**src/rtl/stos_ext.sv**
```systemverilog
// stos_ext: parametrised LIFO stack with replace-top (push+pop), registered
// top-of-stack view, occupancy count, almost-full threshold and sticky
// overflow/underflow flags cleared by err_clr.
// Optional build macro STOS_HIGH_WATER_EN enables the high_water tracker;
// without it high_water is tied to zero and no tracking register exists.
module stos_ext #(
    parameter int DATA_W    = 8,
    parameter int DEPTH     = 32,
    parameter int AF_THRESH = DEPTH - 2,
    localparam int CNT_W    = $clog2(DEPTH + 1)
) (
    input  logic              clk,
    input  logic              rst,
    input  logic              push,
    input  logic              pop,
    input  logic [DATA_W-1:0] data_in,
    input  logic              err_clr,
    output logic [DATA_W-1:0] top,
    output logic [CNT_W-1:0]  count,
    output logic              full,
    output logic              empty,
    output logic              almost_full,
    output logic              overflow,
    output logic              underflow,
    output logic [CNT_W-1:0]  high_water
);

    localparam int AW = $clog2(DEPTH);
    localparam logic [CNT_W-1:0] DEPTH_C = CNT_W'(DEPTH);
    localparam logic [CNT_W-1:0] AF_C    = CNT_W'(AF_THRESH);
    localparam logic [CNT_W-1:0] ONE_C   = CNT_W'(1);

    // Storage is never reset; entries above count are unreachable anyway.
    logic [DATA_W-1:0] r_mem [DEPTH];
    logic [CNT_W-1:0]  r_count;
    logic              r_overflow;
    logic              r_underflow;

    logic [CNT_W-1:0]  w_count_nxt;
    logic [AW-1:0]     w_rd_idx;
    logic [AW-1:0]     w_wr_idx;
    logic [AW-1:0]     w_waddr;
    logic              w_we;
    logic              w_full;
    logic              w_empty;
    logic              w_ovf_set;
    logic              w_udf_set;

    // Status is decoded from the count register only, never from inputs.
    assign w_full   = (r_count == DEPTH_C);
    assign w_empty  = (r_count == '0);
    assign w_rd_idx = AW'(r_count - ONE_C);
    assign w_wr_idx = AW'(r_count);

    // Next-state decode: write slot, next count and error events.
    always_comb begin
        w_count_nxt = r_count;
        w_we        = 1'b0;
        w_waddr     = w_wr_idx;
        w_ovf_set   = 1'b0;
        w_udf_set   = 1'b0;
        unique case ({push, pop})
            2'b10: begin
                if (w_full) begin
                    w_ovf_set = 1'b1;
                end else begin
                    w_we        = 1'b1;
                    w_waddr     = w_wr_idx;
                    w_count_nxt = r_count + ONE_C;
                end
            end
            2'b01: begin
                if (w_empty) begin
                    w_udf_set = 1'b1;
                end else begin
                    w_count_nxt = r_count - ONE_C;
                end
            end
            2'b11: begin
                // Replace-top; on an empty stack this degenerates to a push.
                w_we = 1'b1;
                if (w_empty) begin
                    w_waddr     = '0;
                    w_count_nxt = ONE_C;
                end else begin
                    w_waddr = w_rd_idx;
                end
            end
            default: begin
                w_count_nxt = r_count;
            end
        endcase
        // Reset discards the operation entirely, including the write.
        if (rst) begin
            w_we = 1'b0;
        end
    end

    // Entry storage write port.
    always_ff @(posedge clk) begin
        if (w_we) begin
            r_mem[w_waddr] <= data_in;
        end
    end

    // Count and sticky error flags; a new error event beats err_clr.
    always_ff @(posedge clk) begin
        if (rst) begin
            r_count     <= '0;
            r_overflow  <= 1'b0;
            r_underflow <= 1'b0;
        end else begin
            r_count     <= w_count_nxt;
            r_overflow  <= w_ovf_set | (r_overflow  & ~err_clr);
            r_underflow <= w_udf_set | (r_underflow & ~err_clr);
        end
    end

`ifdef STOS_HIGH_WATER_EN
    logic [CNT_W-1:0] r_high_water;

    // Peak occupancy since reset or the last err_clr, tracking next count.
    always_ff @(posedge clk) begin
        if (rst) begin
            r_high_water <= '0;
        end else if (err_clr) begin
            r_high_water <= w_count_nxt;
        end else if (w_count_nxt > r_high_water) begin
            r_high_water <= w_count_nxt;
        end
    end

    assign high_water = r_high_water;
`else
    assign high_water = '0;
`endif

    assign top         = w_empty ? '0 : r_mem[w_rd_idx];
    assign count       = r_count;
    assign full        = w_full;
    assign empty       = w_empty;
    assign almost_full = (r_count >= AF_C);
    assign overflow    = r_overflow;
    assign underflow   = r_underflow;

endmodule

```
**config.mk**
```make
export PLATFORM = ihp-sg13g2
export DESIGN_NAME = stos_ext
export DESIGN_NICKNAME = d
export VERILOG_FILES = /design/src/rtl/stos_ext.sv
export SDC_FILE = /design/constraint.sdc
export NUM_CORES = 1
export LEC_CHECK = 0
export ABC_AREA = 0
export BUFFER_PORTS_ARGS = -buffer_cell sg13g2_buf_2
export CORE_AREA = 18 18 274 251
export DETAILED_ROUTE_END_ITERATION = 10
export DIE_AREA = 0 0 292 269
export GPL_TIMING_DRIVEN = 0
export HOLD_SLACK_MARGIN = 0.02
export PLACE_DENSITY = 0.6
export REMOVE_ABC_BUFFERS = 1
export SLEW_MARGIN = 20
export SYNTH_ARGS = -nofsm -noshare
export SYNTH_HDL_FRONTEND = slang
export SYNTH_SLANG_ARGS = --single-unit
```
**constraint.sdc**
```tcl
create_clock -name clk -period 3.3 [get_ports clk]
set_input_delay 0.165 -clock clk [delete_from_list [all_inputs] [get_ports clk]]
set_output_delay 0.165 -clock clk [all_outputs]
set_load 0.1 [all_outputs]
```
## After elaboration in Yosys (flattened, before gate mapping)

Memory sizes are Yosys's and may differ from the RTL's.
Index checks and enable logic that the tools add are counted.

| storage, ports and cells | value |
|---|---|
| register bits | 8 |
| bits in writable memories | 256 |
| output and inout port bits | 25 |
| logic and storage cells | 38 |
| memories | 1 |

| operators by class | value |
|---|---|
| $add $sub $neg | 2 |
| $lt $le $gt $ge | 1 |
| equality and inequality tests | 7 |
| mux-type cells | 16 |
| bitwise gates (word level) | 5 |
| reduce and logical (&&, ||, !) cells | 3 |

Memories:

| memory | depth | bits a word | read ports | clocked after memory_dff | wr ports | RTL line | RTL |
|---|---|---|---|---|---|---|---|
| r_mem | 32 | 8 | 1 | 0 | 1 | 34 | `logic [DATA_W-1:0] r_mem [DEPTH];` |

Operator list:

| cell | number |
|---|---|
| $mux 6 | 3 |
| $pmux 6 s3 | 1 |
| $mux 5 | 2 |
| $mux 1 | 8 |
| $mux 8 | 1 |
| $add 6x1->6 const B | 1 |
| $eq 6x6->1 const B | 1 |
| $ge 6x5->1 const B | 1 |
| $logic_not 6->1 | 1 |
| $ne 2x2->1 const B | 3 |
| $sub 6x1->6 const B | 1 |
| $eq 2x2->1 const B | 2 |
| $reduce_and 4->1 | 1 |
| $reduce_bool 3->1 | 1 |
| $and 1x1->1 | 2 |
| $eq 2x1->1 const B | 1 |
| $or 1x1->1 | 2 |
| $pmux 1 s2 | 1 |
| $not 1->1 | 1 |

## Depth between registers and ports, before layout

Gate-level depths: netlist of run 1.

| depth | value |
|---|---|
| depth in word-level cells | 6 |
| gate-level depth with buffers | 10 |
| mapped depth without buffers | 7 |

## Worst setup path before layout of run 1

No wires, ideal clock.

| timing path | value |
|---|---|
| kind | register to output |
| start | register r_count[0] (netlist: count[0]) |
| end | output top[4] |
| arrival time | 2501 ps |
| required time | 3135 ps |
| slack | 634 ps |
| cell stages (with the launch flop) | 8 |
| buffers on the path | 3 |
| cell sequence | dfrbpq_1 buf_8 buf_2 buf_1 mux4_1 mux2_1 nand2_1 a221oi_1 |

| between the ends | value |
|---|---|
| cells in the longest elaborated chain, start to end | 3 |
| elaborated cells on any way between the ends | 4 |
| classes of those cells | add/sub: 1; mux: 1; reduce/logical: 1; memory: 1 |

RTL lines:

| what | RTL line | RTL |
|---|---|---|
| start: declaration | 35 | `logic [CNT_W-1:0] r_count;` |
| start signal: assignment | 113 | `r_count <= w_count_nxt;` |
| $sub 6x1->6 | - |  |
| $mem_v2 32x8 | - |  |
| $mux 8 * | 138 | `assign top = w_empty ? '0 : r_mem[w_rd_idx];` |
| end: declaration | 18 | `output logic [DATA_W-1:0] top,` |

Mark *: on every way between the ends. The rest lies on a longest branch, timed or not.

## Final worst setup path of run 1

| timing path | value |
|---|---|
| start | register r_count[0] (netlist: count[0]) |
| end | output top[2] |

The elaborated chain is that of the path after synthesis.

==> results of run 1 <==
==> per-layer routing <==
layer,global-route usage (%),up-vias,wire length (um),share of wire [%]
Metal3,14.4,189,23900,48
Metal1,-,4295,-,-
Metal4,0.234,2,1590,3.2
Metal2,19.3,3936,24700,49
Metal5,0,-,5,0.010
==> where the power goes <==
part / switching [W] / internal [W] / total [W]
Clock: 0.000999 / 0.00195 / 0.00295
Sequential: 0.000141 / 0.00493 / 0.00507
Combinational: 0.000827 / 0.000688 / 0.00151
==> metrics by stage <==
| step | setup slack (ns) | TNS (ns) | total power (W) | utilization (%) | instances |
|---|---|---|---|---|---|
| 2_1_floorplan | -0.952 | -43.04 | 0.00626 | - | 1164 |
| 3_3_place_gp | -2.40 | -389.03 | 0.00670 | 42.2 | 1195 |
| 3_5_place_dp | 0.376 | 0 | 0.00661 | 43.5 | 1301 |
| 4_1_cts | 0.0211 | 0 | 0.00955 | 47.0 | 1351 |
| 5_1_grt | 0.0207 | 0 | 0.00981 | 47.0 | 1351 |
| 6_report | 0.186 | 0 | 0.00954 | 47.0 | 1351 |
==> state kept, by name, summed over array words and instances (netlist names) <==
register and cells:
r_mem 256, overflow 1, count 6, underflow 1
==> cell usage after synthesis (7+ instances only) <==
cell type	n	area [um2]
nand2_1	30	218
buf_4	18	261
buf_2	18	163
nand3_1	20	181
dfrbpq_1	264	12900
a21oi_1	21	191
buf_8	10	236
inv_1	15	81.6
nor3_1	12	109
nor2b_1	10	90.7
a221oi_1	13	189
mux4_1	47	1790
nor2_1	44	319
nand2b_1	21	191
nand4_1	7	76.2
mux2_1	280	5080
and2_1	12	109
a22oi_1	22	239
o21ai_1	37	336
or2_1	11	99.8
buf_1	73	530
==> cell type report <==
type / count / area (um2) / share of cell area (%)
Clock buffer: 49 / 2030 / 7.32
Inverter: 15 / 81.6 / 0.295
Multi-Input combinational cell: 615 / 9600 / 34.7
Sequential cell: 264 / 12900 / 46.7
Tie cell: 270 / 1960 / 7.08
Timing Repair Buffer: 138 / 1070 / 3.86
==> what timing repair did <==
action,4_1_cts,5_1_grt
hold endpoints to repair,2,0
gates resized for setup,0,2
endpoints found under the setup margin,0,3
hold buffers,1,0
==> final timing paths <==
| kind | from | to | slack (ns) |
|---|---|---|---|
| setup reg to reg | count[3]$_SDFFE_PP0P_ | r_mem[14][2]$_DFFE_PP_ | 0.44 |
| setup / recovery | count[0]$_SDFFE_PP0P_ | top[2] | 0.19 |
| hold reg to reg | r_mem[18][4]$_DFFE_PP_ | r_mem[18][4]$_DFFE_PP_ | 0.31 |
| hold / removal | err_clr | overflow$_SDFF_PP0_ | 0.1 |
==> kinds of logic (layout without fill, tap and decap cells) <==
group	count (synthesis)	in the layout
multiplexers	328	328
flip-flops	264	264
AND/OR/NAND/NOR	183	183
buffers and inverters	134	202
AO/OA/AOI/OAI	98	98
XOR/XNOR	6	6
other	2	270
==> worst min-delay path, delay by kind of cell <==
kind                   cells  cell delay [ns]
AO/OA/AOI/OAI              1             0.08
buffers and inverters      2             0.09
AND/OR/NAND/NOR            1             0.04
==> results.cfg, run 1 <==
[outcome]
status = complete, no violations

[synthesis]
synthMuxAreaShare_pct = 28.9
post_synth_xor_area_fraction_pct = 0.366
synthCells = 1015
synth_comb_area_leader = multiplexers
yosys_warnings = 1
synth_compound_area_share_pct = 4.28
avgSynthCellArea_um2 = 23.5
synth_simple_gate_area_share_pct = 6.73
ys.flop_type = dfrbpq_1
synth_area_mm2 = 0.0238
ys_seq_area_share_pct = 54.3
ys_seq_elements = 264
yosysUniqueCellTypes = 37

[timing]
fin_crit_ns = 3.11
slew_violations = 0
rsz0062_at_grt = false
maxSlewHeadroom_pct = 55.7
hold_viol = 0
drv_fanout = 0
clock.fmax_mhz = 321
skew_ns = 0.00786
worstMarginPinSlew_ns = 1.11
finalCritPeriodShare_pct = 94.4
setup_viol = 0
fin_hold_ws_ns = 0.0980

[critical_path]
crit_chain = buf_1, buf_1, buf_1, nor2_2, buf_2, xnor2_1, buf_1, buf_1, mux2_1, nand3b_1, nand4_1, buf_2
cp.required_ns = 3.13
r2r.worst_path.cells = 10
cp_max_fo = 8
critPathTopFamily = buffers and inverters
worst-path-buf-inv = 7
start_kind = flop
cp-end-kind = output pin
path_class = flop to output pin
cp_num_cells = 12
slowest_stage = buf_1
cp.arrival_ns = 2.95
crit_top_cell = buf_1
crit_path_max_incr_delay_ns = 0.29

[die]
tapCellCount = 0
die_h_um = 269
core-area_mm2 = 0.0589
placementRows = 61
start_util_pct = 40.5
die-area_mm2 = 0.0785
ios = 38
die_x_um = 292

[cts]
postCtsSetupRepairBufs = 0
cts-buffers-inserted = 42
cts_buffer_depth = 3
cts_tree = done
clockRootBuffer = buf_8
cts.htree.levels = 3
clk_latency_ns = 0.31
path_clk_slew_ns = 0.02
clkSinkCount = 264

[placement]
place_congestion = 0.461
hpwl_um = 37500
portBuffers = 31
dpl_cell_area_mm2 = 0.0256

[drt]
vias = 8422
wl_per_cell_um = 37.1
drc_errors = 0
routed_via_density = 6.23
drt_pass1_iterations = 5
drt-initial-drc-count = 459
ant_nets = 0
drt-total-wl_um = 50200

[layout]
nFillCells = 3286
syn_to_final_growth_pct = 16.2
stdcell_area_mm2 = 0.0277
final_cell_mix = 280 x mux2_1, 264 x dfrbpq_1, 264 x tiehi
nets = 1359
drive_gt1_share_pct = 6.51
final_common_cell = mux2_1
antenna_cells = 0

[grt]
grt_max_degree = 9
grt_overflow = 0
grt_pass1_vias = 8964
antenna_found_initial = 0
grt.total_usage_pct = 8.37
grt_pass1_wl_um = 73000

[power_and_ir_drop]
power.leakage_nw = 2120
vdd_drop_max_mv = 3.16
powerDensity_mw_per_mm2 = 345

[job]
drv_cap = 0

[min_path]
min_path_type = input port to flop
min_path_cells = 4
Power figures use the tool's default switching activity.
==> run 2: changes to the inputs <==
CORE_AREA = 18 18 230 212   (was 18 18 274 251)
DIE_AREA = 0 0 248 230   (was 0 0 292 269)
PLACE_DENSITY = 0.82   (was 0.6)
==> run 2 against run 1 <==
Cell area about the same. Sequential power about the same. Global-route usage up 2.5 points. Clock skew up 0.0010 ns. Critical endpoint is now top[1]. Fmax up 2.7%. Sequential share of layout area about the same. Non-clock buffer count down 1. Die area down 27%. Worst hold slack better by 0.012 ns.
==> results.cfg, run 2 (same netlist as run 1, synthesis figures left out) <==
[outcome]
status = complete, no violations

[timing]
clock.fmax_mhz = 330
finalCritPeriodShare_pct = 91.9
worstMarginPinSlew_ns = 1.10
drv_fanout = 0
fin_crit_ns = 3.03
maxSlewHeadroom_pct = 56.2
hold_viol = 0
skew_ns = 0.00886
slew_violations = 0
rsz0062_at_grt = false
setup_viol = 0

[placement]
dpl_cell_area_mm2 = 0.0256
hpwl_um = 34000
place_congestion = 0.460
portBuffers = 31

[drt]
drc_errors = 0
wl_per_cell_um = 34.6
ant_nets = 0
dr_wl_metal4_um = 2470
vias = 8705
routed_via_density = 6.45
drt-initial-drc-count = 600
metal2_length_um = 23100
highest-signal-layer = Metal5
drt_pass1_iterations = 5
drt-total-wl_um = 46700
wl_metal3_um = 20900

[min_path]
min_path_cells = 4
min_path_type = input port to flop
min_to = overflow$_SDFF_PP0_
min-delay-start = err_clr

[layout]
nets = 1358
regMostFlops = r_mem
stdcell_area_mm2 = 0.0277
largest_register_ffs = 256
drive_gt1_share_pct = 6.59
syn_to_final_growth_pct = 16.2
nFillCells = 1723
final_cell_mix = 280 x mux2_1, 264 x dfrbpq_1, 264 x tiehi
final_common_cell = mux2_1
antenna_cells = 0

[critical_path]
rr_startpoint = count[0]$_SDFFE_PP0P_
cp-end-kind = output pin
path_class = flop to output pin
cp.arrival_ns = 2.87
cp_max_fo = 8
r2r-end = r_mem[9][5]$_DFFE_PP_
r2r.worst_path.cells = 10
r2r_setup_slack_ns = 0.56
cp.required_ns = 3.13
start_kind = flop

[cts]
cts-buffers-inserted = 42
cts_tree = done
path_clk_slew_ns = 0.02
cts.htree.levels = 3
postCtsSetupRepairBufs = 0
cts_buffer_depth = 3
clkSinkCount = 264
clk_latency_ns = 0.31
clockRootBuffer = buf_8

[job]
drv_cap = 0

[die]
placementRows = 51
tapCellCount = 0
die-area_mm2 = 0.0570
start_util_pct = 58.4
die_h_um = 230
ios = 38
core-area_mm2 = 0.0408
die_x_um = 248

[grt]
grt_overflow = 0
grt_pass1_vias = 9047
grt.total_usage_pct = 10.8
antenna_found_initial = 0
grt_pass1_wl_um = 69700
grt_max_degree = 9

[power_and_ir_drop]
p_total_w = 0.00949
power.leakage_nw = 1020
powerDensity_mw_per_mm2 = 343
vdd_drop_max_mv = 4.64
## run 2: cell types whose count changed in the layout (fill, tap and decap cells not counted)
cell   change
buf_2      +1
buf_1      -2
## run 2: area by class of cell
class | count | area, um2 | area share, %
Timing Repair Buffer | 137 | 1060 | 3.84
Inverter | 15 | 81.6 | 0.295
Sequential cell | 264 | 12900 | 46.7
Multi-Input combinational cell | 615 | 9600 | 34.7
Tie cell | 270 | 1960 | 7.08
Clock buffer | 49 | 2030 | 7.33
## run 2: worst max-delay path by stage
stage	cells past startpoint	endpoint	start
after floorplan	5	top[2]	count[0]$_SDFFE_PP0P_
after global routing	13	top[1]	count[0]$_SDFFE_PP0P_
after CTS	12	top[1]	count[1]$_SDFFE_PP0P_
after global placement	7	top[7]	count[0]$_SDFFE_PP0P_
after detailed placement	12	top[1]	count[1]$_SDFFE_PP0P_
final	13	top[1]	count[0]$_SDFFE_PP0P_
## run 2: timing repair
item	in CTS	in global routing
endpoints found under the hold margin	2	0
hold buffers	1	0
setup endpoints to repair	1	5
resized for setup	1	2
## run 2: report_power, final
part,total (W),internal [W],switching [W]
logic,0.00150,0.000687,0.000814
clock network,0.00291,0.00195,0.000957
registers,0.00508,0.00493,0.000149
total,0.00949,0.00757,0.00192
## run 2: worst max-delay path, cell delays in order, from the launching register on
cell	delay, ns
dfrbpq_1	0.19
buf_1	0.13
buf_1	0.14
buf_1	0.22
nor2_2	0.18
buf_1	0.25
xnor2_1	0.24
buf_1	0.27
buf_2	0.22
nor2_1	0.08
o21ai_1	0.11
o21ai_1	0.07
o21ai_1	0.18
buf_2	0.27
## run 2: per-stage QoR
stage	hold slack [ns]	utilization [%]	setup WS, ns	instances	setup TNS (ns)
4_1_cts	0.0783	67.8	0.0340	1350	0
5_1_grt	0.0809	67.8	0.0453	1350	0
6_report	0.110	67.8	0.268	1350	0
3_5_place_dp	0.301	62.8	0.321	1300	0
3_3_place_gp	0.307	60.9	-2.13	1195	-308.10
2_1_floorplan	0.218	-	-0.952	1164	-43.04
## run 2: layer usage
metal | up-vias | GRT usage, %
Metal4 | 19 | 0.710
Metal1 | 4285 | -
Metal2 | 4042 | 26.2
Metal5 | - | 0.0847
Metal3 | 359 | 17.4
==> run 3: changes to the inputs <==
CORE_AREA = 18 18 188 258   (was 18 18 230 212)
DIE_AREA = 0 0 206 276   (was 0 0 248 230)
==> run 3 against run 2 <==
Worst hold slack got worse by 0.015 ns. Critical endpoint unchanged. Core utilization rose by 0.79 points. Setup slack got worse by 0.12 ns. Fmax decreased by 3.7%. Largest power group unchanged. Clock-buffer cell count unchanged.
==> results.cfg, run 3 (same netlist as run 1, synthesis figures left out) <==
[drt]
ant_nets = 0
drt_pass1_iterations = 4
drt-total-wl_um = 46200
wl_per_cell_um = 34.3
drc_errors = 0
drt-initial-drc-count = 605
routed_via_density = 6.44
vias = 8684

[placement]
hpwl_um = 34400
dpl_cell_area_mm2 = 0.0256
place_congestion = 0.457
portBuffers = 31

[timing]
clock.fmax_mhz = 318
maxSlewHeadroom_pct = 59.0
finalCritPeriodShare_pct = 95.4
rsz0062_at_grt = false
setup_viol = 0
tns_ns = 0
drv_fanout = 0
skew_ns = 0.00497
slew_violations = 0
fin_crit_ns = 3.15
hold_viol = 0
worstMarginPinSlew_ns = 1.03

[grt]
grt_pass1_vias = 9014
grt.total_usage_pct = 10.8
grt_pass1_wl_um = 68700
grt_overflow = 0
antenna_found_initial = 0
grt_max_degree = 9

[cts]
cts-buffers-inserted = 42
cts_buffer_depth = 3
clockRootBuffer = buf_8
clk_latency_ns = 0.30
clkSinkCount = 264
path_clk_slew_ns = 0.03
postCtsSetupRepairBufs = 0
cts_tree = done
cts.htree.levels = 3

[die]
placementRows = 63
ios = 38
die_x_um = 206
start_util_pct = 59.0
tapCellCount = 0
die_h_um = 276
die-area_mm2 = 0.0569
core-area_mm2 = 0.0404

[power_and_ir_drop]
vdd_drop_max_mv = 4.54
power.leakage_nw = 984
powerDensity_mw_per_mm2 = 343
p_total_w = 0.00950

[layout]
regMostFlops = r_mem
final_common_cell = mux2_1
largest_register_ffs = 256
antenna_cells = 0
final_cell_mix = 280 x mux2_1, 264 x dfrbpq_1, 264 x tiehi
nFillCells = 1704
nets = 1357
syn_to_final_growth_pct = 16.2
drive_gt1_share_pct = 6.82
stdcell_area_mm2 = 0.0277

[critical_path]
start_kind = flop
cp_max_fo = 8
r2r-end = r_mem[11][7]$_DFFE_PP_
critPathLaunch = count[0]$_SDFFE_PP0P_
rr_startpoint = count[0]$_SDFFE_PP0P_
r2r.worst_path.cells = 11
r2r_setup_slack_ns = 0.48
cp.arrival_ns = 2.98
cp.required_ns = 3.13
path_class = flop to output pin
cp-end-kind = output pin
crit_end = top[1]

[job]
drv_cap = 0

[outcome]
status = complete, no violations

[min_path]
min_path_type = input port to flop
[run 3: metrics by stage]
step | instances | hold WS (ns) | util (%) | setup slack (ns)
after floorplan | 1164 | 0.218 | - | -0.952
after global placement | 1195 | 0.306 | 61.6 | -1.99
after detailed placement | 1299 | 0.307 | 63.5 | 0.229
after CTS | 1349 | 0.0696 | 68.6 | 0.0501
after global routing | 1349 | 0.0665 | 68.6 | 0.00917
final | 1349 | 0.0944 | 68.6 | 0.153
[run 3: area by class of cell]
type | count | area, um2 | share of cell area [%]
sequential | 264 | 12900 | 46.7
multi-input combinational | 615 | 9600 | 34.7
clock buffer | 49 | 2030 | 7.32
tie | 270 | 1960 | 7.08
timing repair buffer | 136 | 1070 | 3.87
inverter | 15 | 81.6 | 0.295
[run 3: power breakdown]
group	switching, W	internal (W)
Clock	0.000955	0.00195
Sequential	0.000155	0.00493
Combinational	0.000811	0.000690
[run 3: critical path, stage by stage, from the launching register on]
cell and delay, ns:
dfrbpq_1 0.17, buf_1 0.16, buf_2 0.19, buf_1 0.22, buf_2 0.21, nor2_2 0.11
buf_2 0.17, xnor2_1 0.12, buf_1 0.21, buf_1 0.21, buf_1 0.23, nor2_1 0.09
o21ai_1 0.10, o21ai_1 0.06, o21ai_1 0.19, buf_4 0.23
[run 3: per-layer routing]
metal / track usage, % / wire length, um / up-vias
Metal2: 28.3 / 24900 / 4089
Metal3: 15.9 / 19200 / 300
Metal4: 0.200 / 2160 / 4
Metal1: - / - / 4291
Metal5: 0 / 52 / -
[run 3: timing repair]
action / in CTS / in global routing
hold buffers: 1 / 0
setup endpoints to repair: 4 / 4
hold endpoints to repair: 2 / 0
gates resized for setup: 5 / 3
[run 3: how the worst min path moves through the flow]
stage,start,end,depth (start not counted)
2_1_floorplan,rst,count[2]$_SDFFE_PP0P_,1
3_3_place_gp,r_mem[26][6]$_DFFE_PP_,r_mem[26][6]$_DFFE_PP_,1
3_5_place_dp,rst,count[2]$_SDFFE_PP0P_,2
4_1_cts,err_clr,underflow$_SDFF_PP0_,4
5_1_grt,err_clr,underflow$_SDFF_PP0_,4
6_report,err_clr,underflow$_SDFF_PP0_,4
